===== src/rtl/piso_tx_pkg.sv =====
// ----------------------------------------------------------------------------
// piso_tx_pkg
// Shared definitions for the PISO transmit sequencer.
//   - state_e       : controller FSM state encoding
//   - DEF_WIDTH     : default data word width
//   - DEF_GAP_CYCLES: default idle cycles between frames
//   - cnt_width()   : counter width able to hold 0..n, never less than 1 bit
// ----------------------------------------------------------------------------
package piso_tx_pkg;

   typedef enum logic [1:0] {
      IDLE   = 2'd0,
      SHIFT  = 2'd1,
      PARITY = 2'd2,
      GAP    = 2'd3
   } state_e;

   localparam int DEF_WIDTH      = 10;
   localparam int DEF_GAP_CYCLES = 1;

   function automatic int cnt_width(input int n);
      int w;
      w = $clog2(n + 1);
      return (w < 1) ? 1 : w;
   endfunction

endpackage


===== src/rtl/piso_shift_reg.sv =====
// ----------------------------------------------------------------------------
// piso_shift_reg
// WIDTH-bit parallel-load, shift-left register. The serial output is the MSB.
// Load takes priority over shift when both are requested in the same cycle.
//
// Ports:
//   i_clk     clock, rising edge
//   i_resetn  synchronous active-low reset, clears the register
//   i_load    load i_data on this edge
//   i_shift   shift left by one, filling bit 0 from i_sin
//   i_sin     serial fill bit
//   i_data    parallel load word
//   o_msb     register bit WIDTH-1
// ----------------------------------------------------------------------------
module piso_shift_reg
   import piso_tx_pkg::*;
#(
   parameter int WIDTH = DEF_WIDTH
) (
   input  logic             i_clk,
   input  logic             i_resetn,
   input  logic             i_load,
   input  logic             i_shift,
   input  logic             i_sin,
   input  logic [WIDTH-1:0] i_data,
   output logic             o_msb
);

   logic [WIDTH-1:0] r_sreg;

   always_ff @(posedge i_clk) begin
      if (!i_resetn) begin
         r_sreg <= '0;
      end else if (i_load) begin
         r_sreg <= i_data;
      end else if (i_shift) begin
         r_sreg <= {r_sreg[WIDTH-2:0], i_sin};
      end
   end

   assign o_msb = r_sreg[WIDTH-1];

endmodule


===== src/rtl/piso_tx_ctrl.sv =====
// ----------------------------------------------------------------------------
// piso_tx_ctrl
// Accepts parallel words over valid/ready and serialises them MSB-first as
// framed bursts on o_sout, separated by GAP_CYCLES idle cycles. Owns the only
// load path into the attached shift register.
//
// Optional feature: define PISO_TX_CTRL_PARITY_EN to append one even-parity
// bit (XOR of the accepted word) after DATA[0]. In that build DONE moves to
// the parity cycle and READY stays low during it.
//
// Ports:
//   i_clk     clock, rising edge
//   i_resetn  synchronous active-low reset; also gates o_ready directly
//   i_data    parallel word, sampled only on handshake
//   i_valid   upstream word available
//   o_ready   word accepted at this edge when i_valid is also high
//   o_sout    serial data bit
//   o_frame   high while o_sout carries a frame bit
//   o_done    one-cycle pulse on the last frame bit
//
// state  | meaning
// IDLE   | waiting for a word, READY high
// SHIFT  | data bits on o_sout, MSB first
// PARITY | even-parity bit on o_sout (parity build only)
// GAP    | inter-frame idle, GAP_CYCLES long
// ----------------------------------------------------------------------------
module piso_tx_ctrl
   import piso_tx_pkg::*;
#(
   parameter int WIDTH      = DEF_WIDTH,
   parameter int GAP_CYCLES = DEF_GAP_CYCLES
) (
   input  logic             i_clk,
   input  logic             i_resetn,
   input  logic [WIDTH-1:0] i_data,
   input  logic             i_valid,
   output logic             o_ready,
   output logic             o_sout,
   output logic             o_frame,
   output logic             o_done
);

   localparam int CW = cnt_width(WIDTH);
   localparam int GW = cnt_width(GAP_CYCLES);

   localparam logic [CW-1:0] BIT_LAST = CW'(WIDTH - 1);
   // Gap counter counts down from GAP_CYCLES-1 to 0; unused when GAP_CYCLES=0.
   localparam logic [GW-1:0] GAP_LOAD = (GAP_CYCLES > 0) ? GW'(GAP_CYCLES - 1) : '0;
`ifndef PISO_TX_CTRL_PARITY_EN
   localparam logic [CW-1:0] BIT_PEN  = CW'(WIDTH - 2);
`endif

   state_e        r_state;
   logic [CW-1:0] r_bit_cnt;
   logic [GW-1:0] r_gap_cnt;
   logic          r_frame;
   logic          r_done;
`ifdef PISO_TX_CTRL_PARITY_EN
   logic          r_parity;
`endif

   logic w_last_bit;
   logic w_ready;
   logic w_hs;
   logic w_shift;
   logic w_sr_msb;
   logic w_sout;

   assign w_last_bit = (r_state == SHIFT) && (r_bit_cnt == BIT_LAST);

   // With no gap and no parity cycle, the last data bit doubles as an accept
   // slot so consecutive frames run back to back.
`ifdef PISO_TX_CTRL_PARITY_EN
   assign w_ready = i_resetn && (r_state == IDLE);
`else
   assign w_ready = i_resetn &&
                    ((r_state == IDLE) || ((GAP_CYCLES == 0) && w_last_bit));
`endif

   assign w_hs    = i_valid && w_ready;
   assign w_shift = (r_state == SHIFT);

   piso_shift_reg #(
      .WIDTH (WIDTH)
   ) u_shift_reg (
      .i_clk    (i_clk),
      .i_resetn (i_resetn),
      .i_load   (w_hs),
      .i_shift  (w_shift),
      .i_sin    (1'b0),
      .i_data   (i_data),
      .o_msb    (w_sr_msb)
   );

   always_ff @(posedge i_clk) begin
      if (!i_resetn) begin
         r_state   <= IDLE;
         r_bit_cnt <= '0;
         r_gap_cnt <= '0;
         r_frame   <= 1'b0;
         r_done    <= 1'b0;
      end else begin
         r_frame <= 1'b0;
         r_done  <= 1'b0;
         case (r_state)
            IDLE: begin
               if (w_hs) begin
                  r_state   <= SHIFT;
                  r_bit_cnt <= '0;
                  r_frame   <= 1'b1;
               end
            end

            SHIFT: begin
               if (w_last_bit) begin
`ifdef PISO_TX_CTRL_PARITY_EN
                  r_state <= PARITY;
                  r_frame <= 1'b1;
                  r_done  <= 1'b1;
`else
                  if (GAP_CYCLES > 0) begin
                     r_state   <= GAP;
                     r_gap_cnt <= GAP_LOAD;
                  end else if (w_hs) begin
                     r_bit_cnt <= '0;
                     r_frame   <= 1'b1;
                  end else begin
                     r_state <= IDLE;
                  end
`endif
               end else begin
                  r_bit_cnt <= r_bit_cnt + 1'b1;
                  r_frame   <= 1'b1;
`ifndef PISO_TX_CTRL_PARITY_EN
                  r_done    <= (r_bit_cnt == BIT_PEN);
`endif
               end
            end

            PARITY: begin
               r_state   <= (GAP_CYCLES > 0) ? GAP : IDLE;
               r_gap_cnt <= GAP_LOAD;
            end

            GAP: begin
               if (r_gap_cnt == '0) begin
                  r_state <= IDLE;
               end else begin
                  r_gap_cnt <= r_gap_cnt - 1'b1;
               end
            end

            default: begin
               r_state <= IDLE;
            end
         endcase
      end
   end

`ifdef PISO_TX_CTRL_PARITY_EN
   always_ff @(posedge i_clk) begin
      if (!i_resetn) begin
         r_parity <= 1'b0;
      end else if (w_hs) begin
         r_parity <= ^i_data;
      end
   end
`endif

   always_comb begin
      w_sout = 1'b0;
      if (r_state == SHIFT) begin
         w_sout = w_sr_msb;
      end
`ifdef PISO_TX_CTRL_PARITY_EN
      else if (r_state == PARITY) begin
         w_sout = r_parity;
      end
`endif
   end

   assign o_ready = w_ready;
   assign o_sout  = w_sout;
   assign o_frame = r_frame;
   assign o_done  = r_done;

endmodule


===== config.mk =====
export PLATFORM = asap7
export DESIGN_NAME = piso_tx_ctrl
export DESIGN_NICKNAME = d
export VERILOG_FILES = /design/src/rtl/piso_tx_pkg.sv /design/src/rtl/piso_shift_reg.sv /design/src/rtl/piso_tx_ctrl.sv
export SDC_FILE = /design/constraint.sdc
export NUM_CORES = 1
export LEC_CHECK = 0
export BUFFER_PORTS_ARGS = -buffer_cell BUFx2_ASAP7_75t_R
export CAP_MARGIN = 20
export CORE_UTILIZATION = 37
export CORNER = TC
export DETAILED_ROUTE_END_ITERATION = 6
export PLACE_DENSITY = 0.67
export SYNTH_ARGS = -nofsm -noshare
export SYNTH_HDL_FRONTEND = slang
export SYNTH_SLANG_ARGS = --single-unit

===== constraint.sdc =====
# times in ps, capacitances in fF
create_clock -name i_clk -period 240 [get_ports i_clk]
set_input_delay 36 -clock i_clk [delete_from_list [all_inputs] [get_ports i_clk]]
set_output_delay 36 -clock i_clk [all_outputs]
set_load 0.5 [all_outputs]

==> flow_summary.html, run 1 <==
<table>
<tr><th>Metric</th><th>Value</th></tr>
<tr><th colspan="2">Timing</th></tr>
<tr><td>Unrepaired setup endpoints after global routing</td><td>false</td></tr>
<tr><td>Max Clock Skew</td><td>3.59 ps</td></tr>
<tr><td>Count of final max-slew check failures</td><td>0</td></tr>
<tr><td>Fmax</td><td>4300 MHz</td></tr>
<tr><td>Setup Viol. Count Final</td><td>0</td></tr>
<tr><td>Final hold vios</td><td>0</td></tr>
<tr><td>Worst relative slew slack</td><td>78.1%</td></tr>
<tr><td>Minimum clock period after layout</td><td>232 ps</td></tr>
<tr><td>Setup TNS</td><td>0 ps</td></tr>
<tr><td>Actual slew at the worst max-slew pin</td><td>70.0 ps</td></tr>
<tr><td>Final period util</td><td>96.8%</td></tr>
<tr><th colspan="2">Logic synthesis</th></tr>
<tr><td>Mapped Area</td><td>13.3 um2</td></tr>
<tr><td>Proportion of register bits with asynchronous set or reset after synthesis</td><td>0%</td></tr>
<tr><td>Cell types with the largest area share after synthesis</td><td>DFFHQNx1, OA21x2, AO32x1</td></tr>
<tr><td>Post-Synthesis Mean Instance Area</td><td>0.125 um2</td></tr>
<tr><td>Yosys reg bits</td><td>18</td></tr>
<tr><td>Yosys warnings</td><td>1</td></tr>
<tr><td>Sequential-to-total area share from yosys stat</td><td>39.6%</td></tr>
<tr><td>Count of unique library cells instantiated by Yosys</td><td>23</td></tr>
<tr><td>Area fraction of the dominant cell type after synthesis</td><td>39.6%</td></tr>
<tr><td>Post-synthesis cell type with the largest combined area</td><td>DFFHQNx1</td></tr>
<tr><td>Main flop type after synthesis</td><td>DFFHQNx1</td></tr>
<tr><td>Post-synth top cells</td><td>DFFHQNx1, INVx1, OA21x2</td></tr>
<tr><td>Cell count after synthesis</td><td>106</td></tr>
<tr><td>Syn Nets</td><td>119</td></tr>
<tr><th colspan="2">Floorplanning</th></tr>
<tr><td>Initial standard-cell utilization of the core</td><td>39.4%</td></tr>
<tr><td>Num ports</td><td>17</td></tr>
<tr><td>Floorplan Core Area</td><td>33.7 um2</td></tr>
<tr><td>Horizontal extent of the die</td><td>7.99 um</td></tr>
<tr><td>Overall die height</td><td>7.99 um</td></tr>
<tr><td>Die area</td><td>63.8 um2</td></tr>
<tr><td>Number of placement rows</td><td>21</td></tr>
<tr><th colspan="2">Worst hold path</th></tr>
<tr><td>Min-delay src</td><td>i_data[0]</td></tr>
<tr><td>Number of cells on the worst hold path</td><td>3</td></tr>
<tr><td>Hold Path Class</td><td>in -&gt; reg</td></tr>
<tr><td>Worst hold endpoint</td><td>u_shift_reg.r_sreg[0]</td></tr>
<tr><th colspan="2">Critical path</th></tr>
<tr><td>End of the worst register-to-register path</td><td>u_shift_reg.r_sreg[1]</td></tr>
<tr><td>Largest fanout on the critical path</td><td>9</td></tr>
<tr><td>FF-to-FF setup slack</td><td>26 ps</td></tr>
<tr><td>Length in cells of the worst reg-to-reg path</td><td>4</td></tr>
<tr><td>Kind of launch point of the worst setup path</td><td>flip-flop</td></tr>
<tr><td>Data arrival time of the worst path</td><td>196 ps</td></tr>
<tr><td>Launch instance of the worst register-to-register path</td><td>r_state[1]</td></tr>
<tr><td>Required time at the worst-slack endpoint</td><td>204 ps</td></tr>
<tr><td>Critical path class</td><td>reg -&gt; out</td></tr>
<tr><td>Crit path capture type</td><td>output port</td></tr>
<tr><th colspan="2">Detailed routing</th></tr>
<tr><td>Detailed-route DRC error count</td><td>0</td></tr>
<tr><td>Average detailed-routed wire length per instance</td><td>1.38 um</td></tr>
<tr><td>Post-detailed-route count of antenna-violating nets</td><td>0</td></tr>
<tr><td>Iteration count of the initial detailed-routing pass</td><td>2</td></tr>
<tr><td>Via count of the routed design</td><td>975</td></tr>
<tr><td>Vias per cell</td><td>5.91</td></tr>
<tr><td>DRT Wirelength</td><td>228 um</td></tr>
<tr><td>First-iteration detailed-routing DRC count</td><td>74</td></tr>
<tr><th colspan="2">Clock tree</th></tr>
<tr><td>TritonCTS clock tree</td><td>built</td></tr>
<tr><td>Clock network latency to the later pin of the worst-skew pair</td><td>44 ps</td></tr>
<tr><td>Max Buffers Root-to-Sink</td><td>2</td></tr>
<tr><td>Clock slew at the register clock pins of the worst setup and hold paths</td><td>30 ps</td></tr>
<tr><td>Clk sink count</td><td>18</td></tr>
<tr><td>CTS Hold Buffers Added</td><td>0</td></tr>
<tr><td>Cell chosen for the clock root</td><td>BUFx2</td></tr>
<tr><td>Total clock buffers created by CTS</td><td>3</td></tr>
<tr><td>H-tree depth reported by CTS</td><td>1</td></tr>
<tr><th colspan="2">Global routing</th></tr>
<tr><td>Wire length of the first global-routing pass</td><td>380 um</td></tr>
<tr><td>Final global-route overflow total</td><td>0</td></tr>
<tr><td>Maximum number of pins on one net before global-route repair</td><td>18</td></tr>
<tr><td>GRT Total Usage</td><td>4.55%</td></tr>
<tr><td>Via count of the first global-routing pass</td><td>951</td></tr>
<tr><th colspan="2">Job</th></tr>
<tr><td>Max-cap violations</td><td>0</td></tr>
<tr><th colspan="2">Cells and area</th></tr>
<tr><td>Number of nets in the layout</td><td>138</td></tr>
<tr><td>Area of all sequential standard cells</td><td>5.25 um2</td></tr>
<tr><td>Fin cells</td><td>165</td></tr>
<tr><td>Cell area after layout</td><td>15.5 um2</td></tr>
<tr><td>Layout Area Growth over Synthesis</td><td>17.1%</td></tr>
<tr><td>Area taken by multi-input logic gates</td><td>6.30 um2</td></tr>
<tr><td>Layout fillers</td><td>183</td></tr>
<tr><td>Final antenna diode count</td><td>0</td></tr>
<tr><td>Fraction of layout cells with a size suffix above 1</td><td>37.4%</td></tr>
<tr><th colspan="2">Placement</th></tr>
<tr><td># placed instances</td><td>161</td></tr>
<tr><td>Half-perimeter wire length of the detailed placement result</td><td>167 um</td></tr>
<tr><td>Cell Area, Placed</td><td>15.2 um2</td></tr>
<tr><td>Count of input and output buffers</td><td>16</td></tr>
<tr><td>Routability congestion estimate from global placement</td><td>0.457</td></tr>
<tr><th colspan="2">Outcome</th></tr>
<tr><td>Result of the run</td><td>finished, final reports clean</td></tr>
<tr><th colspan="2">Power</th></tr>
<tr><td>Leakage power summed over all cells</td><td>13.2 nW</td></tr>
<tr><td>Worst vdd ir</td><td>2.35 mV</td></tr>
<tr><td>Power density over cell area</td><td>11,400 nW/um2</td></tr>
</table>
-- registers in the layout, summed over array words and instances (netlist names) --
name                cells
o_done                  1
o_frame                 1
r_bit_cnt               4
r_state                 2
u_shift_reg.r_sreg     10
-- worst max-delay path by stage --
stage	from	end	slack [ps]
6_report	r_state[0]	o_sout	8
5_1_grt	r_state[0]	o_sout	0.1
4_1_cts	r_state[0]	o_sout	0.3
3_5_place_dp	r_state[1]	r_bit_cnt[0]	23
3_3_place_gp	r_state[1]	r_bit_cnt[0]	26
2_1_floorplan	r_state[1]	u_shift_reg.r_sreg[1]	34
-- logic make-up after synthesis --
family / Yosys count / share of synthesized area (%)
flip-flops: 18 / 39.6
AO/OA/AOI/OAI: 29 / 24.3
buffers and inverters: 26 / 13.0
AND/OR/NAND/NOR: 33 / 23.2
-- critical path, stage by stage, from the launching register on --
cell and delay (ps):
DFFHQNx1 66, INVx2 16, BUFx3 26, AND3x1 26, BUFx2 18
-- per-stage QoR --
step | setup WS, ps | utilization (%) | hold slack [ps] | power [mW]
finish | 7.70 | 46.1 | 11.7 | 0.177
floorplan | 33.6 | - | 45.7 | 0.137
detailed placement | 22.6 | 45.0 | 65.0 | 0.141
global route | 0.102 | 46.1 | 9.57 | 0.183
global placement | 25.7 | 45.0 | 64.6 | 0.141
CTS | 0.262 | 45.7 | 11.7 | 0.177
-- area by class of cell --
| class | count | share of cell area (%) |
|---|---|---|
| multi-input combinational | 62 | 40.5 |
| tap | 42 | 7.88 |
| inverter | 18 | 5.16 |
| sequential | 18 | 33.8 |
| timing repair buffer | 22 | 11.3 |
| clock buffer | 3 | 1.41 |
-- what timing repair did --
action                                  4_1_cts  5_1_grt
pin swaps                                     0        0
endpoints found under the setup margin        1        1
hold endpoints to repair                      0        0
setup buffers                                 0        1
gates resized for setup                       1        1
-- layer usage --
metal  global-route usage, %  wire (um)  vias to the layer above  share of wire [%]
M1                         -          -                      401                  -
M2                      10.1         89                      501                 39
M7                         0          0                        -                  0
M6                         0          0                        0                  0
M5                      3.19         15                        0                6.6
M3                      8.09        102                       60                 45
M4                      1.14         19                       13                8.3
-- report_power, final --
group          switching (mW)  leakage, nW  internal (mW)
clock                  0.0257        0.205         0.0131
combinational          0.0195         9.00         0.0188
sequential            0.00480         3.99         0.0955
-- layout by cell type (no fill, tap or decap) --
master,Yosys,final
BUFx6f,2,1
AOI21x1,3,3
AND3x1,5,5
OA211x2,3,3
AND2x2,2,2
INVx1,18,17
NOR2x1,9,9
OR3x1,4,4
OR2x2,2,2
AND4x1,2,2
NOR3x1,1,1
NAND2x1,3,3
DFFHQNx1,18,18
INVx2,0,1
OAI21x1,1,1
AND4x2,1,1
OR4x1,4,4
AO32x1,9,9
OA21x2,11,11
BUFx3,1,5
AO21x2,1,1
BUFx2,4,19
AO22x1,1,1
Power figures use the tool's default switching activity.
==> inputs of run 2 (changes only) <==
Settings changed: CORE_ASPECT_RATIO from default to 0.5.
==> flow_summary.html, run 2 (same netlist as run 1, synthesis figures left out) <==
<table>
<tr><th>Metric</th><th>Value</th></tr>
<tr><th colspan="2">Outcome</th></tr>
<tr><td>Result of the run</td><td>finished, final reports clean (unchanged)</td></tr>
<tr><th colspan="2">Critical path</th></tr>
<tr><td>Length in cells of the worst reg-to-reg path</td><td>5 (was 4)</td></tr>
<tr><td>Number of stages on the worst setup path</td><td>3 (was 4)</td></tr>
<tr><td>Max stage delay on crit path</td><td>72 ps (was 66 ps)</td></tr>
<tr><td>Buffers plus inverters on the worst setup path</td><td>2 (was 3)</td></tr>
<tr><td>Required time at the worst-slack endpoint</td><td>204 ps (about the same)</td></tr>
<tr><td>Slowest-stage cell, CP</td><td>DFFHQNx1 (unchanged)</td></tr>
<tr><td>CP Capture Point</td><td>o_sout (unchanged)</td></tr>
<tr><td>Largest fanout on the critical path</td><td>9 (unchanged)</td></tr>
<tr><td>FF-to-FF setup slack</td><td>24 ps (was 26 ps)</td></tr>
<tr><td>End of the worst register-to-register path</td><td>u_shift_reg.r_sreg[1] (unchanged)</td></tr>
<tr><td>Data arrival time of the worst path</td><td>193 ps (was 196 ps)</td></tr>
<tr><td>Cell type group with the largest total delay on the critical path</td><td>flip-flops (unchanged)</td></tr>
<tr><td>Launch instance of the worst register-to-register path</td><td>r_state[1] (unchanged)</td></tr>
<tr><td>Kind of launch point of the worst setup path</td><td>flip-flop (unchanged)</td></tr>
<tr><td>Critical path class</td><td>reg -&gt; out (unchanged)</td></tr>
<tr><td>Cells traversed along the worst timing path</td><td>INVx2 &gt; AND3x1 &gt; BUFx2 (was INVx2 &gt; BUFx3 &gt; AND3x1 &gt; BUFx2)</td></tr>
<tr><td>CP startpoint</td><td>r_state[0] (unchanged)</td></tr>
<tr><td>Crit path capture type</td><td>output port (unchanged)</td></tr>
<tr><th colspan="2">Clock tree</th></tr>
<tr><td>Clock slew at the register clock pins of the worst setup and hold paths</td><td>33 ps (was 30 ps)</td></tr>
<tr><td>CTS Hold Buffers Added</td><td>0 (unchanged)</td></tr>
<tr><td>Clock network latency to the later pin of the worst-skew pair</td><td>46 ps (was 44 ps)</td></tr>
<tr><td>Max Buffers Root-to-Sink</td><td>2 (unchanged)</td></tr>
<tr><td>TritonCTS clock tree</td><td>built (unchanged)</td></tr>
<tr><td>Total clock buffers created by CTS</td><td>3 (unchanged)</td></tr>
<tr><td>Clk sink count</td><td>18 (unchanged)</td></tr>
<tr><td>H-tree depth reported by CTS</td><td>1 (unchanged)</td></tr>
<tr><td>Cell chosen for the clock root</td><td>BUFx2 (unchanged)</td></tr>
<tr><th colspan="2">Timing</th></tr>
<tr><td>Unrepaired setup endpoints after global routing</td><td>false (unchanged)</td></tr>
<tr><td>Final hold vios</td><td>0 (unchanged)</td></tr>
<tr><td>Max Clock Skew</td><td>4.59 ps (was 3.59 ps)</td></tr>
<tr><td>Actual slew at the worst max-slew pin</td><td>68.8 ps (was 70.0 ps)</td></tr>
<tr><td>Setup TNS</td><td>0 ps (unchanged)</td></tr>
<tr><td>Worst relative slew slack</td><td>78.5% (was 78.1%)</td></tr>
<tr><td>Minimum clock period after layout</td><td>229 ps (was 232 ps)</td></tr>
<tr><td>Setup Viol. Count Final</td><td>0 (unchanged)</td></tr>
<tr><td>Count of final max-slew check failures</td><td>0 (unchanged)</td></tr>
<tr><td>Final period util</td><td>95.3% (was 96.8%)</td></tr>
<tr><td>Fmax</td><td>4370 MHz (was 4300 MHz)</td></tr>
<tr><th colspan="2">Cells and area</th></tr>
<tr><td>Layout Area Growth over Synthesis</td><td>15.6% (was 17.1%)</td></tr>
<tr><td>Register with the most flip-flops</td><td>u_shift_reg.r_sreg (unchanged)</td></tr>
<tr><td>Most frequent cells in the layout</td><td>BUFx2, DFFHQNx1, INVx1 (unchanged)</td></tr>
<tr><td>Leading cell type in the layout, fill and taps excluded</td><td>BUFx2 (unchanged)</td></tr>
<tr><td>Largest register FFs</td><td>10 (unchanged)</td></tr>
<tr><td>Fraction of layout cells with a size suffix above 1</td><td>38.4% (was 37.4%)</td></tr>
<tr><td>Final antenna diode count</td><td>0 (unchanged)</td></tr>
<tr><td>Biggest regs</td><td>u_shift_reg.r_sreg (10), r_bit_cnt (4), r_state (2) (unchanged)</td></tr>
<tr><td>Number of nets in the layout</td><td>139 (was 138)</td></tr>
<tr><td>Cell area after layout</td><td>15.3 um2 (was 15.5 um2)</td></tr>
<tr><th colspan="2">Detailed routing</th></tr>
<tr><td>First-iteration detailed-routing DRC count</td><td>11 (was 74)</td></tr>
<tr><td>Post-detailed-route count of antenna-violating nets</td><td>0 (unchanged)</td></tr>
<tr><td>Average detailed-routed wire length per instance</td><td>1.49 um (was 1.38 um)</td></tr>
<tr><td>Vias per cell</td><td>6.27 (was 5.91)</td></tr>
<tr><td>M4 routed wirelength</td><td>15 um (was 19 um)</td></tr>
<tr><td>Detailed-routed wire length on M3</td><td>107 um (was 102 um)</td></tr>
<tr><td>Detailed-route DRC error count</td><td>0 (unchanged)</td></tr>
<tr><td>Iteration count of the initial detailed-routing pass</td><td>2 (unchanged)</td></tr>
<tr><td>Routed length on M2</td><td>96 um (was 89 um)</td></tr>
<tr><td>DRT Wirelength</td><td>231 um (was 228 um)</td></tr>
<tr><td>Via count of the routed design</td><td>972 (was 975)</td></tr>
<tr><th colspan="2">Global routing</th></tr>
<tr><td>Wire length of the first global-routing pass</td><td>394 um (was 380 um)</td></tr>
<tr><td>GRT Total Usage</td><td>4.72% (was 4.55%)</td></tr>
<tr><td>Final global-route overflow total</td><td>0 (unchanged)</td></tr>
<tr><td>Via count of the first global-routing pass</td><td>968 (was 951)</td></tr>
<tr><td>Maximum number of pins on one net before global-route repair</td><td>15 (was 18)</td></tr>
<tr><th colspan="2">Floorplanning</th></tr>
<tr><td>Num ports</td><td>17 (unchanged)</td></tr>
<tr><td>Horizontal extent of the die</td><td>10.5 um (was 7.99 um)</td></tr>
<tr><td>Initial standard-cell utilization of the core</td><td>38.9% (was 39.4%)</td></tr>
<tr><td>Floorplan Core Area</td><td>34.1 um2 (was 33.7 um2)</td></tr>
<tr><td>Number of placement rows</td><td>15 (was 21)</td></tr>
<tr><td>Die area</td><td>65.3 um2 (was 63.8 um2)</td></tr>
<tr><td>Overall die height</td><td>6.23 um (was 7.99 um)</td></tr>
<tr><th colspan="2">Placement</th></tr>
<tr><td>Cell Area, Placed</td><td>14.8 um2 (was 15.2 um2)</td></tr>
<tr><td>Half-perimeter wire length of the detailed placement result</td><td>164 um (was 167 um)</td></tr>
<tr><td>Routability congestion estimate from global placement</td><td>0.536 (was 0.457)</td></tr>
<tr><td>Count of input and output buffers</td><td>16 (unchanged)</td></tr>
<tr><th colspan="2">Power</th></tr>
<tr><td>Leakage power summed over all cells</td><td>13.3 nW (was 13.2 nW)</td></tr>
<tr><td>Worst vdd ir</td><td>2.86 mV (was 2.35 mV)</td></tr>
<tr><td>Power density over cell area</td><td>12,200 nW/um2 (was 11,400 nW/um2)</td></tr>
<tr><th colspan="2">Worst hold path</th></tr>
<tr><td>Hold Path Class</td><td>in -&gt; reg (unchanged)</td></tr>
<tr><th colspan="2">Job</th></tr>
<tr><td>Max-cap violations</td><td>0 (unchanged)</td></tr>
</table>
==> run 2: worst reg2reg max path, stage delays in order (launching register included) <==
cell and delay, ps:
DFFHQNx1 64, BUFx3 25, AND4x2 34, BUFx3 29, AO32x1 31, OA21x2 22
==> run 2: what timing repair did <==
action,in CTS,in global routing
setup buffers,0,2
setup endpoints to repair,1,2
gates cloned,0,0
resized for setup,1,0
==> run 2: layer usage <==
metal	global-route usage, %	share of wire, %
M5	1.73	5.2
M6	0	0
M2	9.87	42
M3	9.54	46
M4	1.91	6.5
M7	0	0
==> run 2: layout make-up <==
class,instances,area [um2]
Multi-Input combinational cell,62,6.30
Clock buffer,4,0.335
Sequential cell,18,5.25
Tap cell,30,0.875
Timing Repair Buffer,23,1.78
Inverter,18,0.802
Fill cell,189,18.8
==> run 2: how the worst min path moves through the flow <==
stage               slack, ps       from  cells past startpoint                     to
floorplan                  46  i_data[0]                      2  u_shift_reg.r_sreg[0]
detailed placement         65  i_data[0]                      3  u_shift_reg.r_sreg[0]
CTS                         9  i_data[0]                      3  u_shift_reg.r_sreg[0]
global placement           65  i_data[0]                      3  u_shift_reg.r_sreg[0]
finish                     10  i_data[0]                      3  u_shift_reg.r_sreg[0]
global route               10  i_data[0]                      3  u_shift_reg.r_sreg[0]
==> run 2: power by group <==
| part | internal, mW | total [mW] | switching, mW |
|---|---|---|---|
| combinational | 0.0188 | 0.0384 | 0.0197 |
| sequential | 0.0954 | 0.100 | 0.00469 |
| clock | 0.0205 | 0.0488 | 0.0283 |
==> run 2: per-stage QoR <==
stage          hold WS, ps  power, mW  worst slack [ps]  util, %  cells
2_1_floorplan         45.7      0.137              33.6        -    106
3_3_place_gp          65.0      0.141              18.0     43.4    149
3_5_place_dp          65.2      0.141              15.6     43.4    149
4_1_cts               9.03      0.187              1.45     44.4    153
5_1_grt               10.4      0.194              2.91     45.0    155
6_report              10.2      0.187              11.2     45.0    155
==> inputs of run 3 (changes only) <==
Settings changed: BUFFER_PORTS_ARGS -buffer_cell BUFx2_ASAP7_75t_R to -buffer_cell BUFx4_ASAP7_75t_R.
==> flow_summary.html, run 3 (same netlist as run 1, synthesis figures left out) <==
<table>
<tr><th>Metric</th><th>Value</th></tr>
<tr><th colspan="2">Timing</th></tr>
<tr><td>Actual slew at the worst max-slew pin</td><td>69.8 ps (was 68.8 ps)</td></tr>
<tr><td>Final critical-path setup slack</td><td>7.20 ps (was 11.2 ps)</td></tr>
<tr><td>Max Clock Skew</td><td>3.60 ps (was 4.59 ps)</td></tr>
<tr><td>Setup Viol. Count Final</td><td>0 (unchanged)</td></tr>
<tr><td>Minimum clock period after layout</td><td>233 ps (was 229 ps)</td></tr>
<tr><td>Fmax</td><td>4300 MHz (was 4370 MHz)</td></tr>
<tr><td>Final period util</td><td>97.0% (was 95.3%)</td></tr>
<tr><td>Final hold vios</td><td>0 (unchanged)</td></tr>
<tr><td>Worst relative slew slack</td><td>78.2% (was 78.5%)</td></tr>
<tr><td>Count of final max-slew check failures</td><td>0 (unchanged)</td></tr>
<tr><td>Unrepaired setup endpoints after global routing</td><td>false (unchanged)</td></tr>
<tr><td>Setup TNS</td><td>0 ps (unchanged)</td></tr>
<tr><th colspan="2">Clock tree</th></tr>
<tr><td>TritonCTS clock tree</td><td>built (unchanged)</td></tr>
<tr><td>Max Buffers Root-to-Sink</td><td>2 (unchanged)</td></tr>
<tr><td>Total clock buffers created by CTS</td><td>3 (unchanged)</td></tr>
<tr><td>H-tree depth reported by CTS</td><td>1 (unchanged)</td></tr>
<tr><td>Clk sink count</td><td>18 (unchanged)</td></tr>
<tr><td>Clock network latency to the later pin of the worst-skew pair</td><td>46 ps (about the same)</td></tr>
<tr><td>CTS Hold Buffers Added</td><td>0 (unchanged)</td></tr>
<tr><td>Clock slew at the register clock pins of the worst setup and hold paths</td><td>33 ps (about the same)</td></tr>
<tr><td>Cell chosen for the clock root</td><td>BUFx2 (unchanged)</td></tr>
<tr><th colspan="2">Cells and area</th></tr>
<tr><td>Fraction of layout cells with a size suffix above 1</td><td>37.9% (was 38.4%)</td></tr>
<tr><td>Cell area after layout</td><td>15.7 um2 (was 15.3 um2)</td></tr>
<tr><td>Largest register FFs</td><td>10 (unchanged)</td></tr>
<tr><td>Most frequent cells in the layout</td><td>DFFHQNx1, INVx1, BUFx4 (was BUFx2, DFFHQNx1, INVx1)</td></tr>
<tr><td>Final antenna diode count</td><td>0 (unchanged)</td></tr>
<tr><td>Number of nets in the layout</td><td>138 (was 139)</td></tr>
<tr><td>Layout Area Growth over Synthesis</td><td>18.5% (was 15.6%)</td></tr>
<tr><td>Register with the most flip-flops</td><td>u_shift_reg.r_sreg (unchanged)</td></tr>
<tr><td>Leading cell type in the layout, fill and taps excluded</td><td>DFFHQNx1 (was BUFx2)</td></tr>
<tr><td>Biggest regs</td><td>u_shift_reg.r_sreg (10), r_bit_cnt (4), r_state (2) (unchanged)</td></tr>
<tr><th colspan="2">Detailed routing</th></tr>
<tr><td>First-iteration detailed-routing DRC count</td><td>14 (was 11)</td></tr>
<tr><td>DRT Wirelength</td><td>238 um (was 231 um)</td></tr>
<tr><td>Post-detailed-route count of antenna-violating nets</td><td>0 (unchanged)</td></tr>
<tr><td>Vias per cell</td><td>6.42 (was 6.27)</td></tr>
<tr><td>Detailed-routed wire length on M3</td><td>111 um (was 107 um)</td></tr>
<tr><td>Iteration count of the initial detailed-routing pass</td><td>4 (was 2)</td></tr>
<tr><td>M4 routed wirelength</td><td>19 um (was 15 um)</td></tr>
<tr><td>Via count of the routed design</td><td>988 (was 972)</td></tr>
<tr><td>Average detailed-routed wire length per instance</td><td>1.55 um (was 1.49 um)</td></tr>
<tr><td>Routed length on M2</td><td>94 um (was 96 um)</td></tr>
<tr><td>Detailed-route DRC error count</td><td>0 (unchanged)</td></tr>
<tr><th colspan="2">Placement</th></tr>
<tr><td>Pre-CTS worst setup slack</td><td>21.3 ps (was 15.6 ps)</td></tr>
<tr><td>Count of input and output buffers</td><td>16 (unchanged)</td></tr>
<tr><td>Half-perimeter wire length of the detailed placement result</td><td>168 um (was 164 um)</td></tr>
<tr><td>Routability congestion estimate from global placement</td><td>0.514 (was 0.536)</td></tr>
<tr><td>Cell Area, Placed</td><td>15.3 um2 (was 14.8 um2)</td></tr>
<tr><th colspan="2">Floorplanning</th></tr>
<tr><td>Floorplan Core Area</td><td>34.1 um2 (unchanged)</td></tr>
<tr><td>Horizontal extent of the die</td><td>10.5 um (unchanged)</td></tr>
<tr><td>Num ports</td><td>17 (unchanged)</td></tr>
<tr><td>Initial standard-cell utilization of the core</td><td>38.9% (unchanged)</td></tr>
<tr><td>Overall die height</td><td>6.23 um (unchanged)</td></tr>
<tr><td>Number of placement rows</td><td>15 (unchanged)</td></tr>
<tr><td>Die area</td><td>65.3 um2 (unchanged)</td></tr>
<tr><th colspan="2">Global routing</th></tr>
<tr><td>GRT Total Usage</td><td>4.90% (was 4.72%)</td></tr>
<tr><td>Maximum number of pins on one net before global-route repair</td><td>19 (was 15)</td></tr>
<tr><td>Via count of the first global-routing pass</td><td>934 (was 968)</td></tr>
<tr><td>Final global-route overflow total</td><td>0 (unchanged)</td></tr>
<tr><td>Wire length of the first global-routing pass</td><td>396 um (was 394 um)</td></tr>
<tr><th colspan="2">Power</th></tr>
<tr><td>Logic pwr share</td><td>21.5% (was 20.5%)</td></tr>
<tr><td>Part of the power in the clock network</td><td>25.8% (was 26.0%)</td></tr>
<tr><td>Switching part of the total</td><td>27.9% (was 28.1%)</td></tr>
<tr><td>Sequential cell fraction of total power</td><td>52.7% (was 53.4%)</td></tr>
<tr><td>Leakage power summed over all cells</td><td>14.2 nW (was 13.3 nW)</td></tr>
<tr><td>Int Pwr</td><td>0.137 mW (was 0.135 mW)</td></tr>
<tr><td>Worst vdd ir</td><td>3.41 mV (was 2.86 mV)</td></tr>
<tr><td>Power density over cell area</td><td>12,100 nW/um2 (was 12,200 nW/um2)</td></tr>
<tr><td>P_sw</td><td>0.0530 mW (was 0.0526 mW)</td></tr>
<tr><th colspan="2">Critical path</th></tr>
<tr><td>Buffers plus inverters on the worst setup path</td><td>2 (unchanged)</td></tr>
<tr><td>Data arrival time of the worst path</td><td>197 ps (was 193 ps)</td></tr>
<tr><td>Max stage delay on crit path</td><td>71 ps (was 72 ps)</td></tr>
<tr><td>Required time at the worst-slack endpoint</td><td>204 ps (about the same)</td></tr>
<tr><td>Kind of launch point of the worst setup path</td><td>flip-flop (unchanged)</td></tr>
<tr><td>Slowest-stage cell, CP</td><td>DFFHQNx1 (unchanged)</td></tr>
<tr><td>Crit path capture type</td><td>output port (unchanged)</td></tr>
<tr><td>Critical path class</td><td>reg -&gt; out (unchanged)</td></tr>
<tr><td>Cells traversed along the worst timing path</td><td>INVx2 &gt; AND3x1 &gt; BUFx4 (was INVx2 &gt; AND3x1 &gt; BUFx2)</td></tr>
<tr><td>Largest fanout on the critical path</td><td>9 (unchanged)</td></tr>
<tr><td>Cell type group with the largest total delay on the critical path</td><td>flip-flops (unchanged)</td></tr>
<tr><th colspan="2">Worst hold path</th></tr>
<tr><td>Hold Path Class</td><td>in -&gt; reg (unchanged)</td></tr>
<tr><th colspan="2">Job</th></tr>
<tr><td>Max-cap violations</td><td>0 (unchanged)</td></tr>
<tr><th colspan="2">Outcome</th></tr>
<tr><td>Result of the run</td><td>finished, final reports clean (unchanged)</td></tr>
</table>
-- run 3: tightest hold or removal path, cell delays in order --
cell	delay, ps
BUFx4	22
NAND2x1	13
AOI21x1	11
-- run 3: worst paths after layout --
| path | startpoint | endpoint | slack [ps] | depth (start not counted) |
|---|---|---|---|---|
| setup reg to reg | r_state[1] | u_shift_reg.r_sreg[3] | 25 | 5 |
| hold reg to reg | u_shift_reg.r_sreg[0] | u_shift_reg.r_sreg[0] | 67 | 2 |
| hold / removal | i_data[0] | u_shift_reg.r_sreg[0] | 19 | 3 |
| setup / recovery | r_state[0] | o_sout | 7 | 3 |
-- run 3: routing by layer --
metal  global-route usage, %  part of all wire [%]
M6                         0                     0
M2                      10.2                    39
M7                         0                     0
M5                      2.30                   5.5
M4                      2.09                   8.0
M3                      9.48                    47
-- run 3: power groups by stage --
stage / clock (mW) / combinational, mW / sequential, mW
6_report: 0.0490 / 0.0409 / 0.0999
5_1_grt: 0.0523 / 0.0428 / 0.100
4_1_cts: 0.0499 / 0.0409 / 0.0999
3_5_place_dp: 0 / 0.0397 / 0.104
3_3_place_gp: 0 / 0.0396 / 0.104
2_1_floorplan: 0 / 0.0341 / 0.103
-- run 3: layout make-up --
| cell class | instances | area (um2) |
|---|---|---|
| Multi-Input combinational cell | 62 | 6.30 |
| Inverter | 18 | 0.802 |
| Fill cell | 193 | 18.4 |
| Tap cell | 30 | 0.875 |
| Clock buffer | 4 | 0.335 |
| Timing Repair Buffer | 22 | 2.16 |
| Sequential cell | 18 | 5.25 |
-- run 3: through the flow --
stage,power (mW),std cells,hold WS [ps],util [%]
final,0.190,154,18.8,46.1
after global routing,0.195,154,16.2,46.1
after CTS,0.191,154,17.6,46.1
after detailed placement,0.144,149,66.6,44.8
after global placement,0.144,149,65.9,44.8
after floorplan,0.137,106,45.7,-
-- run 3: timing repair --
item,4_1_cts,5_1_grt
endpoints found under the setup margin,2,0
resized for setup,1,0
setup buffers,1,0
